===== src/rtl/pipe_pkg.sv =====
// Shared definitions for the 8-bit pipeline: opcodes, field positions
// and the default datapath width.
package pipe_pkg;

    localparam int DATA_W = 8;

    localparam logic [1:0] OP_ADD = 2'b00;
    localparam logic [1:0] OP_SUB = 2'b01;
    localparam logic [1:0] OP_LDI = 2'b10;
    localparam logic [1:0] OP_JMP = 2'b11;

    localparam int OPC_HI = 7;
    localparam int OPC_LO = 6;
    localparam int RD_HI  = 5;
    localparam int RD_LO  = 3;
    localparam int RS_HI  = 2;
    localparam int RS_LO  = 0;
    localparam int OFF_HI = 5;

endpackage


===== src/rtl/regfile_8x.sv =====
// 8-entry register file, two combinational reads, one synchronous write.
// A read of the address being written this cycle returns the new data.
module regfile_8x #(
    parameter int                DATA_W  = 8,
    parameter logic [DATA_W-1:0] RST_VAL = '0
) (
    input  logic              clk,
    input  logic              reset,
    input  logic              wr_en,
    input  logic [2:0]        wr_addr,
    input  logic [DATA_W-1:0] wr_data,
    input  logic [2:0]        ra_addr,
    output logic [DATA_W-1:0] ra_data,
    input  logic [2:0]        rb_addr,
    output logic [DATA_W-1:0] rb_data
);

    logic [DATA_W-1:0] mem [8];

    // Write port; reset loads every entry with the reset value
    always_ff @(posedge clk) begin
        if (reset) begin
            for (int i = 0; i < 8; i++) begin
                mem[i] <= RST_VAL;
            end
        end else if (wr_en) begin
            mem[wr_addr] <= wr_data;
        end
    end

    // Read ports with write-first bypass
    always_comb begin
        ra_data = mem[ra_addr];
        rb_data = mem[rb_addr];
        if (wr_en && wr_addr == ra_addr) ra_data = wr_data;
        if (wr_en && wr_addr == rb_addr) rb_data = wr_data;
    end

endmodule


===== src/rtl/instruction_decode.sv =====
// Decode stage: IF/ID register, decode, register-file read, ID/EX register.
// JMP resolves here and squashes the single shadow instruction.
module instruction_decode
    import pipe_pkg::*;
#(
    parameter int                DATA_W     = pipe_pkg::DATA_W,
    parameter logic [DATA_W-1:0] RF_RST_VAL = '0
) (
    input  logic              clk,
    input  logic              reset,
    input  logic [7:0]        Instruction_Code,
    input  logic              wb_en,
    input  logic [2:0]        wb_addr,
    input  logic [DATA_W-1:0] wb_data,
    output logic              adr_sel,
    output logic [7:0]        jmp_addr,
    output logic              ex_valid,
    output logic [1:0]        ex_op,
    output logic [2:0]        ex_rd,
    output logic [DATA_W-1:0] ex_a,
    output logic [DATA_W-1:0] ex_b
);

    logic              if_id_valid;
    logic [7:0]        if_id_instr;
    logic [1:0]        opcode;
    logic [2:0]        rd;
    logic [2:0]        rs;
    logic [5:0]        off;
    logic              jump_taken;
    logic [DATA_W-1:0] rd_data;
    logic [DATA_W-1:0] rs_data;

    assign opcode     = if_id_instr[OPC_HI:OPC_LO];
    assign rd         = if_id_instr[RD_HI:RD_LO];
    assign rs         = if_id_instr[RS_HI:RS_LO];
    assign off        = if_id_instr[OFF_HI:0];
    assign jump_taken = if_id_valid && (opcode == OP_JMP);

    // Reset wins over a pending jump so fetch never redirects during reset
    always_comb begin
        adr_sel  = 1'b0;
        jmp_addr = 8'h00;
        if (jump_taken && !reset) begin
            adr_sel  = 1'b1;
            jmp_addr = {{2{off[5]}}, off};
        end
    end

    regfile_8x #(
        .DATA_W  (DATA_W),
        .RST_VAL (RF_RST_VAL)
    ) u_rf (
        .clk     (clk),
        .reset   (reset),
        .wr_en   (wb_en),
        .wr_addr (wb_addr),
        .wr_data (wb_data),
        .ra_addr (rd),
        .ra_data (rd_data),
        .rb_addr (rs),
        .rb_data (rs_data)
    );

    // IF/ID register; the instruction behind a taken jump is marked invalid
    always_ff @(posedge clk) begin
        if (reset) begin
            if_id_valid <= 1'b0;
            if_id_instr <= 8'h00;
        end else begin
            if_id_valid <= ~jump_taken;
            if_id_instr <= Instruction_Code;
        end
    end

    // ID/EX register; LDI carries 0 and the zero-extended immediate
    always_ff @(posedge clk) begin
        if (reset) begin
            ex_valid <= 1'b0;
            ex_op    <= 2'b00;
            ex_rd    <= 3'd0;
            ex_a     <= '0;
            ex_b     <= '0;
        end else begin
            ex_valid <= if_id_valid && (opcode != OP_JMP);
            ex_op    <= opcode;
            ex_rd    <= rd;
            if (opcode == OP_LDI) begin
                ex_a <= '0;
                ex_b <= {{(DATA_W-3){1'b0}}, rs};
            end else begin
                ex_a <= rd_data;
                ex_b <= rs_data;
            end
        end
    end

endmodule

===== config.mk =====
export PLATFORM = asap7
export DESIGN_NAME = instruction_decode
export DESIGN_NICKNAME = d
export VERILOG_FILES = /design/src/rtl/pipe_pkg.sv /design/src/rtl/regfile_8x.sv /design/src/rtl/instruction_decode.sv
export SDC_FILE = /design/constraint.sdc
export NUM_CORES = 1
export LEC_CHECK = 0
export BUFFER_PORTS_ARGS = -buffer_cell BUFx2_ASAP7_75t_R
export CAP_MARGIN = 20
export CORE_UTILIZATION = 55
export CORNER = BC
export DETAILED_ROUTE_END_ITERATION = 8
export PLACE_DENSITY = 0.79
export SLEW_MARGIN = 20
export SYNTH_ARGS = -nofsm -noshare
export SYNTH_HDL_FRONTEND = slang
export SYNTH_HIERARCHICAL = 1
export SYNTH_MINIMUM_KEEP_SIZE = 0
export SYNTH_SLANG_ARGS = --single-unit

===== constraint.sdc =====
# times in ps, capacitances in fF
create_clock -name clk -period 200 [get_ports clk]
set_input_delay 20 -clock clk [delete_from_list [all_inputs] [get_ports clk]]
set_output_delay 20 -clock clk [all_outputs]
set_load 1 [all_outputs]

==> results.sh, run 1 <==
export IMPL_worstPathArrival_ps=243
export IMPL_setup_tns_final_ps=0
export IMPL_yosysUniqueCellTypes=32
export IMPL_boundaryPins=53
export IMPL_status="finished clean"
export IMPL_cts_root_buf="BUFx4"
export IMPL_placed_cell_area_sq_um=86.6
export IMPL_netlist_area_sq_um=83.1
export IMPL_post_route_period_util_pct=97.3
export IMPL_finalHoldViolCount=0
export IMPL_grt_pass1_vias=5239
export IMPL_core_area_sq_um=149
export IMPL_path_class="reg2reg"
export IMPL_worst_path_max_fanout=23
export IMPL_yosysWarningCount=33
export IMPL_powerDensity_nw_per_um2=18000
export IMPL_maxCapViolCount=0
export IMPL_crit_required_ps=248
export IMPL_drc_errors=0
export IMPL_start_util_pct=55.8
export IMPL_synth_largest_area_cell="DFFHQNx1"
export IMPL_routed_via_density=7.14
export IMPL_cp_start_kind="register"
export IMPL_postCtsSetupRepairBufs=0
export IMPL_ant_nets=0
export IMPL_finalMaxSlewViolations=0
export IMPL_synth_async_reset_ratio_pct=0
export IMPL_num_rows=45
export IMPL_hpwlAfterDp_um=1230
export IMPL_grt_usage_pct=9.67
export IMPL_syn2layout_area_growth_pct=9.23
export IMPL_clk_pin_slew_ps=21
export IMPL_cts_htree_levels=3
export IMPL_num_fill_cells=733
export IMPL_cts_sinks=95
export IMPL_cts_tree="done"
export IMPL_p_leak_nw=60.0
export IMPL_grt_overflow=0
export IMPL_synth_top_area_share_pct=33.3
export IMPL_routedWlPerCell_um=2.04
export IMPL_grt_max_degree=34
export IMPL_yosys_area_share_simple_pct=26.3
export IMPL_stdcell_area_sq_um=90.7
export IMPL_synth_comb_area_leader="compound AO/OA/AOI/OAI gates"
export IMPL_synth_compound_area_share_pct=26.4
export IMPL_cp_end_kind="register"
export IMPL_rsz0062_at_grt="false"
export IMPL_dieWidth_um=14.3
export IMPL_grt_pass1_wl_um=2540
export IMPL_synthesis_nets=652
export IMPL_drive_gt1_share_pct=46.6
export IMPL_avgSynthCellArea_sq_um=0.132
export IMPL_die_h_um=14.3
export IMPL_seq_area_frac_synth_pct=33.3
export IMPL_synth_top_cells_by_area="DFFHQNx1, OA211x2, NAND2x1"
export IMPL_final_min_clock_period_ps=195
export IMPL_regArea_sq_um=27.7
export IMPL_synth_cells=630
export IMPL_synth_common_cells="DFFHQNx1, INVx1, OA211x2"
export IMPL_synth_xor_area_share_pct=1.18
export IMPL_vdd_drop_max_v=0.00503
export IMPL_drt_iter0_markers=158
export IMPL_port_buffer_count=52
export IMPL_fmax_mhz=5140
export IMPL_firstDrtPassIters=4
export IMPL_finalClockSkew_ps=3.37
export IMPL_cts_path_max_buffers=2
export IMPL_nets=718
export IMPL_yosysMostFrequentCell="DFFHQNx1"
export IMPL_setup_viol=0
export IMPL_routed_wl_um=1610
export IMPL_synth_seq_cells=95
export IMPL_multi_input_area_sq_um=44.7
export IMPL_worst_slew_pin_slew_ps=108
export IMPL_dieArea_sq_um=204
export IMPL_cts_made_buffers=9
export IMPL_yosys_most_used_dff="DFFHQNx1"
export IMPL_diodes=0
export IMPL_gp_congestion=0.582
export IMPL_relSlewSlack_pct=66.4
export IMPL_vias=5643
export IMPL_synth_adder_area_share_pct=0
export IMPL_clk_latency_ps=50
export IMPL_min_path_type="in2reg"
==> cell usage in the layout (no fill, tap or decap), types with 3 or more instances in the layout <==
cell | netlist | final
NOR3x1 | 32 | 32
AO21x2 | 8 | 8
OR5x1 | 4 | 4
AND3x1 | 3 | 3
AO31x2 | 16 | 16
BUFx3 | 4 | 29
AND5x2 | 4 | 4
OA21x2 | 39 | 39
BUFx2 | 28 | 79
AND2x2 | 30 | 30
AO21x1 | 24 | 24
NOR2x1 | 5 | 5
OA211x2 | 65 | 65
BUFx4f | 7 | 3
NOR2x2 | 6 | 6
OAI21x1 | 32 | 32
AND2x4 | 10 | 10
OR3x1 | 33 | 33
BUFx4 | 1 | 9
INVx2 | 5 | 8
XNOR2x2 | 5 | 5
DFFHQNx1 | 95 | 95
BUFx6f | 15 | 6
INVx1 | 83 | 80
NAND2x1 | 64 | 64
==> cell type report <==
cell class | instances | share of cell area (%)
Clock buffer | 15 | 2.52
Inverter | 90 | 4.55
Multi-Input combinational cell | 386 | 49.3
Sequential cell | 95 | 30.5
Tap cell | 90 | 2.89
Timing Repair Buffer | 114 | 10.2
==> power by group <==
part / internal (mW) / total, mW / switching [mW] / leakage, nW
clock: 0.298 / 0.537 / 0.239 / 2.00
sequential: 0.751 / 0.775 / 0.0240 / 15.5
combinational: 0.165 / 0.323 / 0.158 / 42.5
total: 1.21 / 1.64 / 0.421 / 60.0
==> worst paths after layout <==
path / endpoint / slack, ps / startpoint / cells after the start
hold reg to reg: u_rf/mem[4][7] / 46 / u_rf/mem[4][7] / 2
setup reg to reg: ex_b[6] / 5 / if_id_instr[1] / 8
setup / recovery: ex_b[6] / 5 / if_id_instr[1] / 8
hold / removal: if_id_instr[0] / 3 / Instruction_Code[0] / 4
==> cell families after synthesis <==
family,after synthesis
flops,95
xor+xnor,6
simple gates,196
buf+inv,149
compound gates,184
==> state kept, by name (all words and copies together), names as in the netlist <==
register,cells
ex_a,8
ex_b,8
ex_op,2
ex_rd,3
ex_valid,1
if_id_instr,8
if_id_valid,1
u_rf/mem,64
==> worst max-delay path, stage by stage (launching register included) <==
cell	delay, ps
DFFHQNx1	43
INVx2	13
BUFx6f	21
BUFx4f	23
NAND2x1	6
OA211x2	25
OR3x1	24
AO31x2	17
AND2x4	13
==> metal layers <==
| metal | GRT usage, % | vias to the layer above | routed length, um |
|---|---|---|---|
| M1 | - | 2238 | - |
| M4 | 2.22 | 46 | 134 |
| M3 | 19.6 | 341 | 788 |
| M6 | 0 | 0 | 0 |
| M5 | 3.07 | 0 | 43 |
| M7 | 0 | - | 0 |
| M2 | 22.0 | 3018 | 643 |
==> metrics by stage <==
| stage | util [%] | hold slack, ps | cells | setup WS, ps | total power [mW] |
|---|---|---|---|---|---|
| 2_1_floorplan | - | 22.2 | 630 | -4.22 | 1.07 |
| 3_3_place_gp | 58.1 | 33.9 | 750 | 7.72 | 1.11 |
| 3_5_place_dp | 58.1 | 33.9 | 750 | 7.28 | 1.11 |
| 4_1_cts | 60.9 | 1.97 | 790 | 5.26 | 1.64 |
| 5_1_grt | 60.9 | 1.14 | 790 | 1.12 | 1.67 |
| 6_report | 60.9 | 3.35 | 790 | 5.32 | 1.64 |
==> what timing repair did <==
item,in CTS,in global routing
hold buffers,25,0
endpoints found under the hold margin,74,0
resized for setup,0,2
endpoints found under the setup margin,0,4
Note: power is estimated with default switching activity, not from simulation.
==> run 2: changes to the inputs <==
CORE_MARGIN = 2.5   (was not set)
==> run 2 against run 1 <==
Effect of this change: wire length is 3.9% higher; register-to-register slack hardly changed; non-clock buffer count grew 5; clock skew is 0.16 ps lower; sequential power is essentially flat; first-iteration DRC count down 15%; total power shrank 6.0%; combinational power up 1%; clock power shrank 19%; clock-buffer cell count is 2 lower; die area up 46%; largest cell class unchanged; highest routed layer unchanged.
==> results.sh, run 2 (same netlist as run 1, synthesis figures left out) <==
export IMPL_min_path_type="in2reg"
export IMPL_finalHoldViolCount=0
export IMPL_vias=5596
export IMPL_routed_via_density=7.06
export IMPL_gp_congestion=0.574
export IMPL_setup_tns_final_ps=0
export IMPL_drive_gt1_share_pct=47.1
export IMPL_route_m4_wl_um=138
export IMPL_routedWlPerCell_um=2.11
export IMPL_num_rows=44
export IMPL_p_leak_nw=60.1
export IMPL_finalClockSkew_ps=3.22
export IMPL_r2r_end="ex_a[5]"
export IMPL_hpwlAfterDp_um=1290
export IMPL_crit_required_ps=248
export IMPL_crit_slowest_cell="DFFHQNx1"
export IMPL_powerDensity_nw_per_um2=17000
export IMPL_ant_nets=0
export IMPL_grt_pass1_wl_um=2630
export IMPL_drt_iter0_markers=135
export IMPL_cp_endpoint="ex_a[5]"
export IMPL_reg2reg_setup_slack_ps=6
export IMPL_grt_max_degree=51
export IMPL_regArea_sq_um=27.7
export IMPL_num_fill_cells=738
export IMPL_m2_length_um=682
export IMPL_finalMaxSlewViolations=0
export IMPL_die_h_um=17.3
export IMPL_r2r_start="if_id_instr[3]"
export IMPL_cts_root_buf="BUFx4"
export IMPL_nets=723
export IMPL_boundaryPins=53
export IMPL_dieArea_sq_um=299
export IMPL_clk_latency_ps=49
export IMPL_finalNonFillerCells=793
export IMPL_most_common_layout_cells="DFFHQNx1, INVx1, BUFx2, OA211x2, NAND2x1"
export IMPL_multi_input_area_sq_um=44.8
export IMPL_finish_utilization_pct=62.4
export IMPL_drc_errors=0
export IMPL_start_util_pct=57.3
export IMPL_path_delay_family="simple AND/OR/NAND/NOR gates"
export IMPL_clk_pin_slew_ps=21
export IMPL_post_route_period_util_pct=97.0
export IMPL_largest_register_ffs=64
export IMPL_status="finished clean"
export IMPL_port_buffer_count=52
export IMPL_grt_usage_pct=6.72
export IMPL_cts_htree_levels=3
export IMPL_rsz0062_at_grt="false"
export IMPL_cp_start_kind="register"
export IMPL_path_class="reg2reg"
export IMPL_dieWidth_um=17.3
export IMPL_globalRoutem4Util_pct=1.68
export IMPL_crit_path_start="if_id_instr[3]"
export IMPL_worst_path_stages=7
export IMPL_use_m3_pct=13.4
export IMPL_r2r_cells=7
export IMPL_routed_wl_um=1670
export IMPL_firstDrtPassIters=6
export IMPL_busiest_layer="M2"
export IMPL_finalPower_mw=1.54
export IMPL_grt_overflow=0
export IMPL_worst_slew_pin_slew_ps=131
export IMPL_diodes=0
export IMPL_use_m2_pct=15.3
export IMPL_path_buf_inv=2
export IMPL_vdd_drop_max_v=0.00468
export IMPL_core_area_sq_um=145
export IMPL_syn2layout_area_growth_pct=8.97
export IMPL_grt_pass1_vias=5132
export IMPL_maxCapViolCount=0
export IMPL_regMostFlops="u_rf/mem"
export IMPL_fmax_mhz=5160
export IMPL_cts_made_buffers=9
export IMPL_path_cells="INVx2 -> BUFx6f -> NAND2x1 -> OA211x2 -> OR3x1 -> AO31x2 -> AND2x4"
export IMPL_dp_cells=752
export IMPL_final_common_cell="DFFHQNx1"
export IMPL_cts_tree="done"
export IMPL_relSlewSlack_pct=59.2
export IMPL_worstPathArrival_ps=242
export IMPL_cts_path_max_buffers=2
export IMPL_cpPeakStageDelay_ps=44
export IMPL_cts_sinks=95
export IMPL_final_min_clock_period_ps=194
export IMPL_worst_path_max_fanout=40
export IMPL_cp_end_kind="register"
export IMPL_setup_viol=0
export IMPL_m3_length_um=807
==> run 2: routing by layer <==
layer | share of wire [%] | vias up
M7 | 0 | -
M6 | 0 | 0
M5 | 2.6 | 0
M4 | 8.3 | 37
M3 | 48 | 257
M2 | 41 | 3055
M1 | - | 2247
==> run 2: how the worst min path moves through the flow <==
| stage | start | to | cells past startpoint |
|---|---|---|---|
| after floorplan | Instruction_Code[0] | if_id_instr[0] | 1 |
| after global placement | Instruction_Code[2] | if_id_instr[2] | 2 |
| after detailed placement | Instruction_Code[5] | if_id_instr[5] | 2 |
| after CTS | Instruction_Code[5] | if_id_instr[5] | 4 |
| after global routing | Instruction_Code[2] | if_id_instr[2] | 4 |
| final | Instruction_Code[3] | if_id_instr[3] | 4 |
==> run 2: cell type report <==
type	instances	area share, %
Timing Repair Buffer	119	10.7
Clock inverter	2	0.161
Sequential cell	95	30.6
Clock buffer	13	1.74
Inverter	90	4.56
Multi-Input combinational cell	386	49.4
Tap cell	88	2.83
==> run 2: timing repair <==
item                                    in CTS  in global routing
hold endpoints to repair                    66                  0
pin swaps                                    0                  1
setup buffers                                1                  1
gates cloned                                 0                  0
hold buffers                                24                  0
resized for setup                            2                  1
endpoints found under the setup margin       5                  5
==> run 2: stage by stage <==
step                setup WS, ps  cell area [sq um]  hold slack [ps]
floorplan                  -4.22               83.1             22.2
global placement            12.3               86.8             34.0
detailed placement          10.2               86.8             34.0
CTS                        0.235               90.4             2.29
global route                3.08               90.5             2.40
finish                      6.06               90.5             4.93
==> run 2: worst reg2reg max path, stage by stage (launching register included) <==
cell and delay, ps:
DFFHQNx1 44, INVx2 13, BUFx6f 22, NAND2x1 29
OA211x2 29, OR3x1 25, AO31x2 18, AND2x4 13
==> run 2: power breakdown <==
| part | switching [mW] | internal [mW] | total (mW) | leakage [nW] |
|---|---|---|---|---|
| combinational | 0.160 | 0.167 | 0.327 | 43.2 |
| clock | 0.237 | 0.199 | 0.436 | 1.37 |
| sequential | 0.0236 | 0.751 | 0.774 | 15.5 |
| total | 0.420 | 1.12 | 1.54 | 60.1 |
==> run 3: changes to the inputs <==
CORE_UTILIZATION = 56   (was 55)
CTS_BUF_LIST = BUFx8_ASAP7_75t_R   (was not set)
PLACE_DENSITY = 0.8   (was 0.79)
==> run 3 against run 2 <==
Effect of this change: setup slack improved by 0.22 ps; global-route usage increased by 0.17 points; via count increased by 0.18%; critical path depth increased by 1; utilization increased by 0.26 points; largest power group unchanged; highest routed layer unchanged.
==> results.sh, run 3 (same netlist as run 1, synthesis figures left out) <==
export IMPL_cp_start_kind="register"
export IMPL_p_leak_nw=59.7
export IMPL_die_h_um=17.2
export IMPL_route_m4_wl_um=160
export IMPL_finalHoldViolCount=0
export IMPL_routed_via_density=7.14
export IMPL_status="finished clean"
export IMPL_m2_length_um=660
export IMPL_cts_tree="done"
export IMPL_finalMaxSlewViolations=0
export IMPL_gp_congestion=0.568
export IMPL_vias=5606
export IMPL_firstDrtPassIters=4
export IMPL_finalNonFillerCells=785
export IMPL_regMostFlops="u_rf/mem"
export IMPL_finalPower_mw=1.58
export IMPL_final_min_clock_period_ps=194
export IMPL_post_route_period_util_pct=96.9
export IMPL_r2r_cells=8
export IMPL_dieArea_sq_um=295
export IMPL_path_buf_inv=3
export IMPL_cts_htree_levels=3
export IMPL_clk_latency_ps=43
export IMPL_worst_path_max_fanout=22
export IMPL_drive_gt1_share_pct=46.1
export IMPL_hpwlAfterDp_um=1320
export IMPL_clk_pin_slew_ps=14
export IMPL_fmax_mhz=5160
export IMPL_maxCapViolCount=0
export IMPL_grt_usage_pct=6.89
export IMPL_finalClockSkew_ps=2.69
export IMPL_holdWs_ps=1.49
export IMPL_final_common_cell="DFFHQNx1"
export IMPL_path_cells="INVx2 -> BUFx6f -> BUFx3 -> NAND2x1 -> OA211x2 -> OR3x1 -> AO31x2 -> AND2x2"
export IMPL_grt_overflow=0
export IMPL_rsz0062_at_grt="false"
export IMPL_ant_nets=0
export IMPL_most_common_layout_cells="DFFHQNx1, INVx1, BUFx2, OA211x2, NAND2x1"
export IMPL_hold_end="ex_op[1]"
export IMPL_port_buffer_count=52
export IMPL_m3_length_um=837
export IMPL_drc_errors=0
export IMPL_cts_made_buffers=9
export IMPL_largest_register_ffs=64
export IMPL_cp_end_kind="register"
export IMPL_path_delay_family="buffers and inverters"
export IMPL_syn2layout_area_growth_pct=8.46
export IMPL_grt_pass1_vias=5107
export IMPL_grt_max_degree=39
export IMPL_dieWidth_um=17.2
export IMPL_boundaryPins=53
export IMPL_cpPeakStageDelay_ps=41
export IMPL_stdcell_area_sq_um=90.1
export IMPL_num_rows=44
export IMPL_r2r_start="if_id_instr[1]"
export IMPL_path_class="reg2reg"
export IMPL_r2r_end="ex_b[7]"
export IMPL_crit_required_ps=239
export IMPL_hold_start="reset"
export IMPL_setup_viol=0
export IMPL_hold_depth=2
export IMPL_diodes=0
export IMPL_finish_utilization_pct=62.7
export IMPL_reg2reg_setup_slack_ps=6
export IMPL_cts_root_buf="BUFx8"
export IMPL_vdd_drop_max_v=0.00527
export IMPL_grt_pass1_wl_um=2650
export IMPL_routedWlPerCell_um=2.16
export IMPL_nets=714
export IMPL_min_path_type="in2reg"
export IMPL_cts_sinks=95
export IMPL_num_fill_cells=697
export IMPL_routed_wl_um=1700
export IMPL_cts_resized=0
export IMPL_cts_path_max_buffers=2
export IMPL_drt_iter0_markers=140
export IMPL_placed_cell_area_sq_um=86.9
export IMPL_worst_slew_pin_slew_ps=77.2
export IMPL_dp_cells=754
export IMPL_relSlewSlack_pct=75.9
export IMPL_core_area_sq_um=144
export IMPL_crit_slowest_cell="DFFHQNx1"
export IMPL_powerDensity_nw_per_um2=17600
export IMPL_start_util_pct=57.8
export IMPL_worstPathArrival_ps=233
==> run 3: changes by cell type in the layout (fill, tap and decap cells not counted), sizes merged <==
| cell | change |
|---|---|
| BUF | -13 |
| INV | +5 |
==> run 3: worst max path at each step <==
stage                   start  endpoint  slack, ps  cells after the start
6_report       if_id_instr[1]   ex_b[7]          6                      8
5_1_grt        if_id_instr[1]   ex_b[7]          1                      8
4_1_cts        if_id_instr[1]   ex_b[7]          8                      8
3_5_place_dp   if_id_instr[1]   ex_b[7]          8                      8
3_3_place_gp   if_id_instr[1]   ex_b[7]         10                      8
2_1_floorplan  if_id_instr[2]   ex_b[0]         -4                      8
==> run 3: layout make-up <==
type,count,area [sq um],area share (%)
Tap cell,88,2.57,2.85
Multi-Input combinational cell,386,44.7,49.7
Sequential cell,95,27.7,30.7
Timing Repair Buffer,110,8.89,9.87
Clock buffer,9,1.57,1.75
Clock inverter,7,0.496,0.550
Inverter,90,4.13,4.58
==> run 3: repair_timing <==
action / in CTS / in global routing
endpoints found under the hold margin: 8 / 2
setup buffers: 0 / 1
setup endpoints to repair: 0 / 1
hold buffers: 12 / 2
==> run 3: per-stage QoR <==
stage	TNS [ps]	setup slack (ps)
after floorplan	-12.7	-4.22
after global placement	0	9.92
after detailed placement	0	7.60
after CTS	0	7.58
after global routing	0	1.12
final	0	6.27
==> run 3: metal layers <==
layer  track usage [%]  part of all wire (%)  up-vias
M7                   0                     0        -
M1                   -                     -     2230
M3                13.6                    49      332
M4                2.15                   9.4       41
M2                15.3                    39     3003
M5                2.22                   2.4        0
M6                   0                     0        0
==> run 3: where the power goes <==
part	leakage (nW)	switching [mW]	internal, mW
clock network	1.70	0.258	0.221
registers	15.5	0.0235	0.756
logic	42.4	0.160	0.164
==> run 3: worst register-to-register path, stage delays in order (launching register included) <==
cell	delay (ps)
DFFHQNx1	41
INVx2	18
BUFx6f	24
BUFx3	23
NAND2x1	6
OA211x2	25
OR3x1	22
AO31x2	15
AND2x2	14
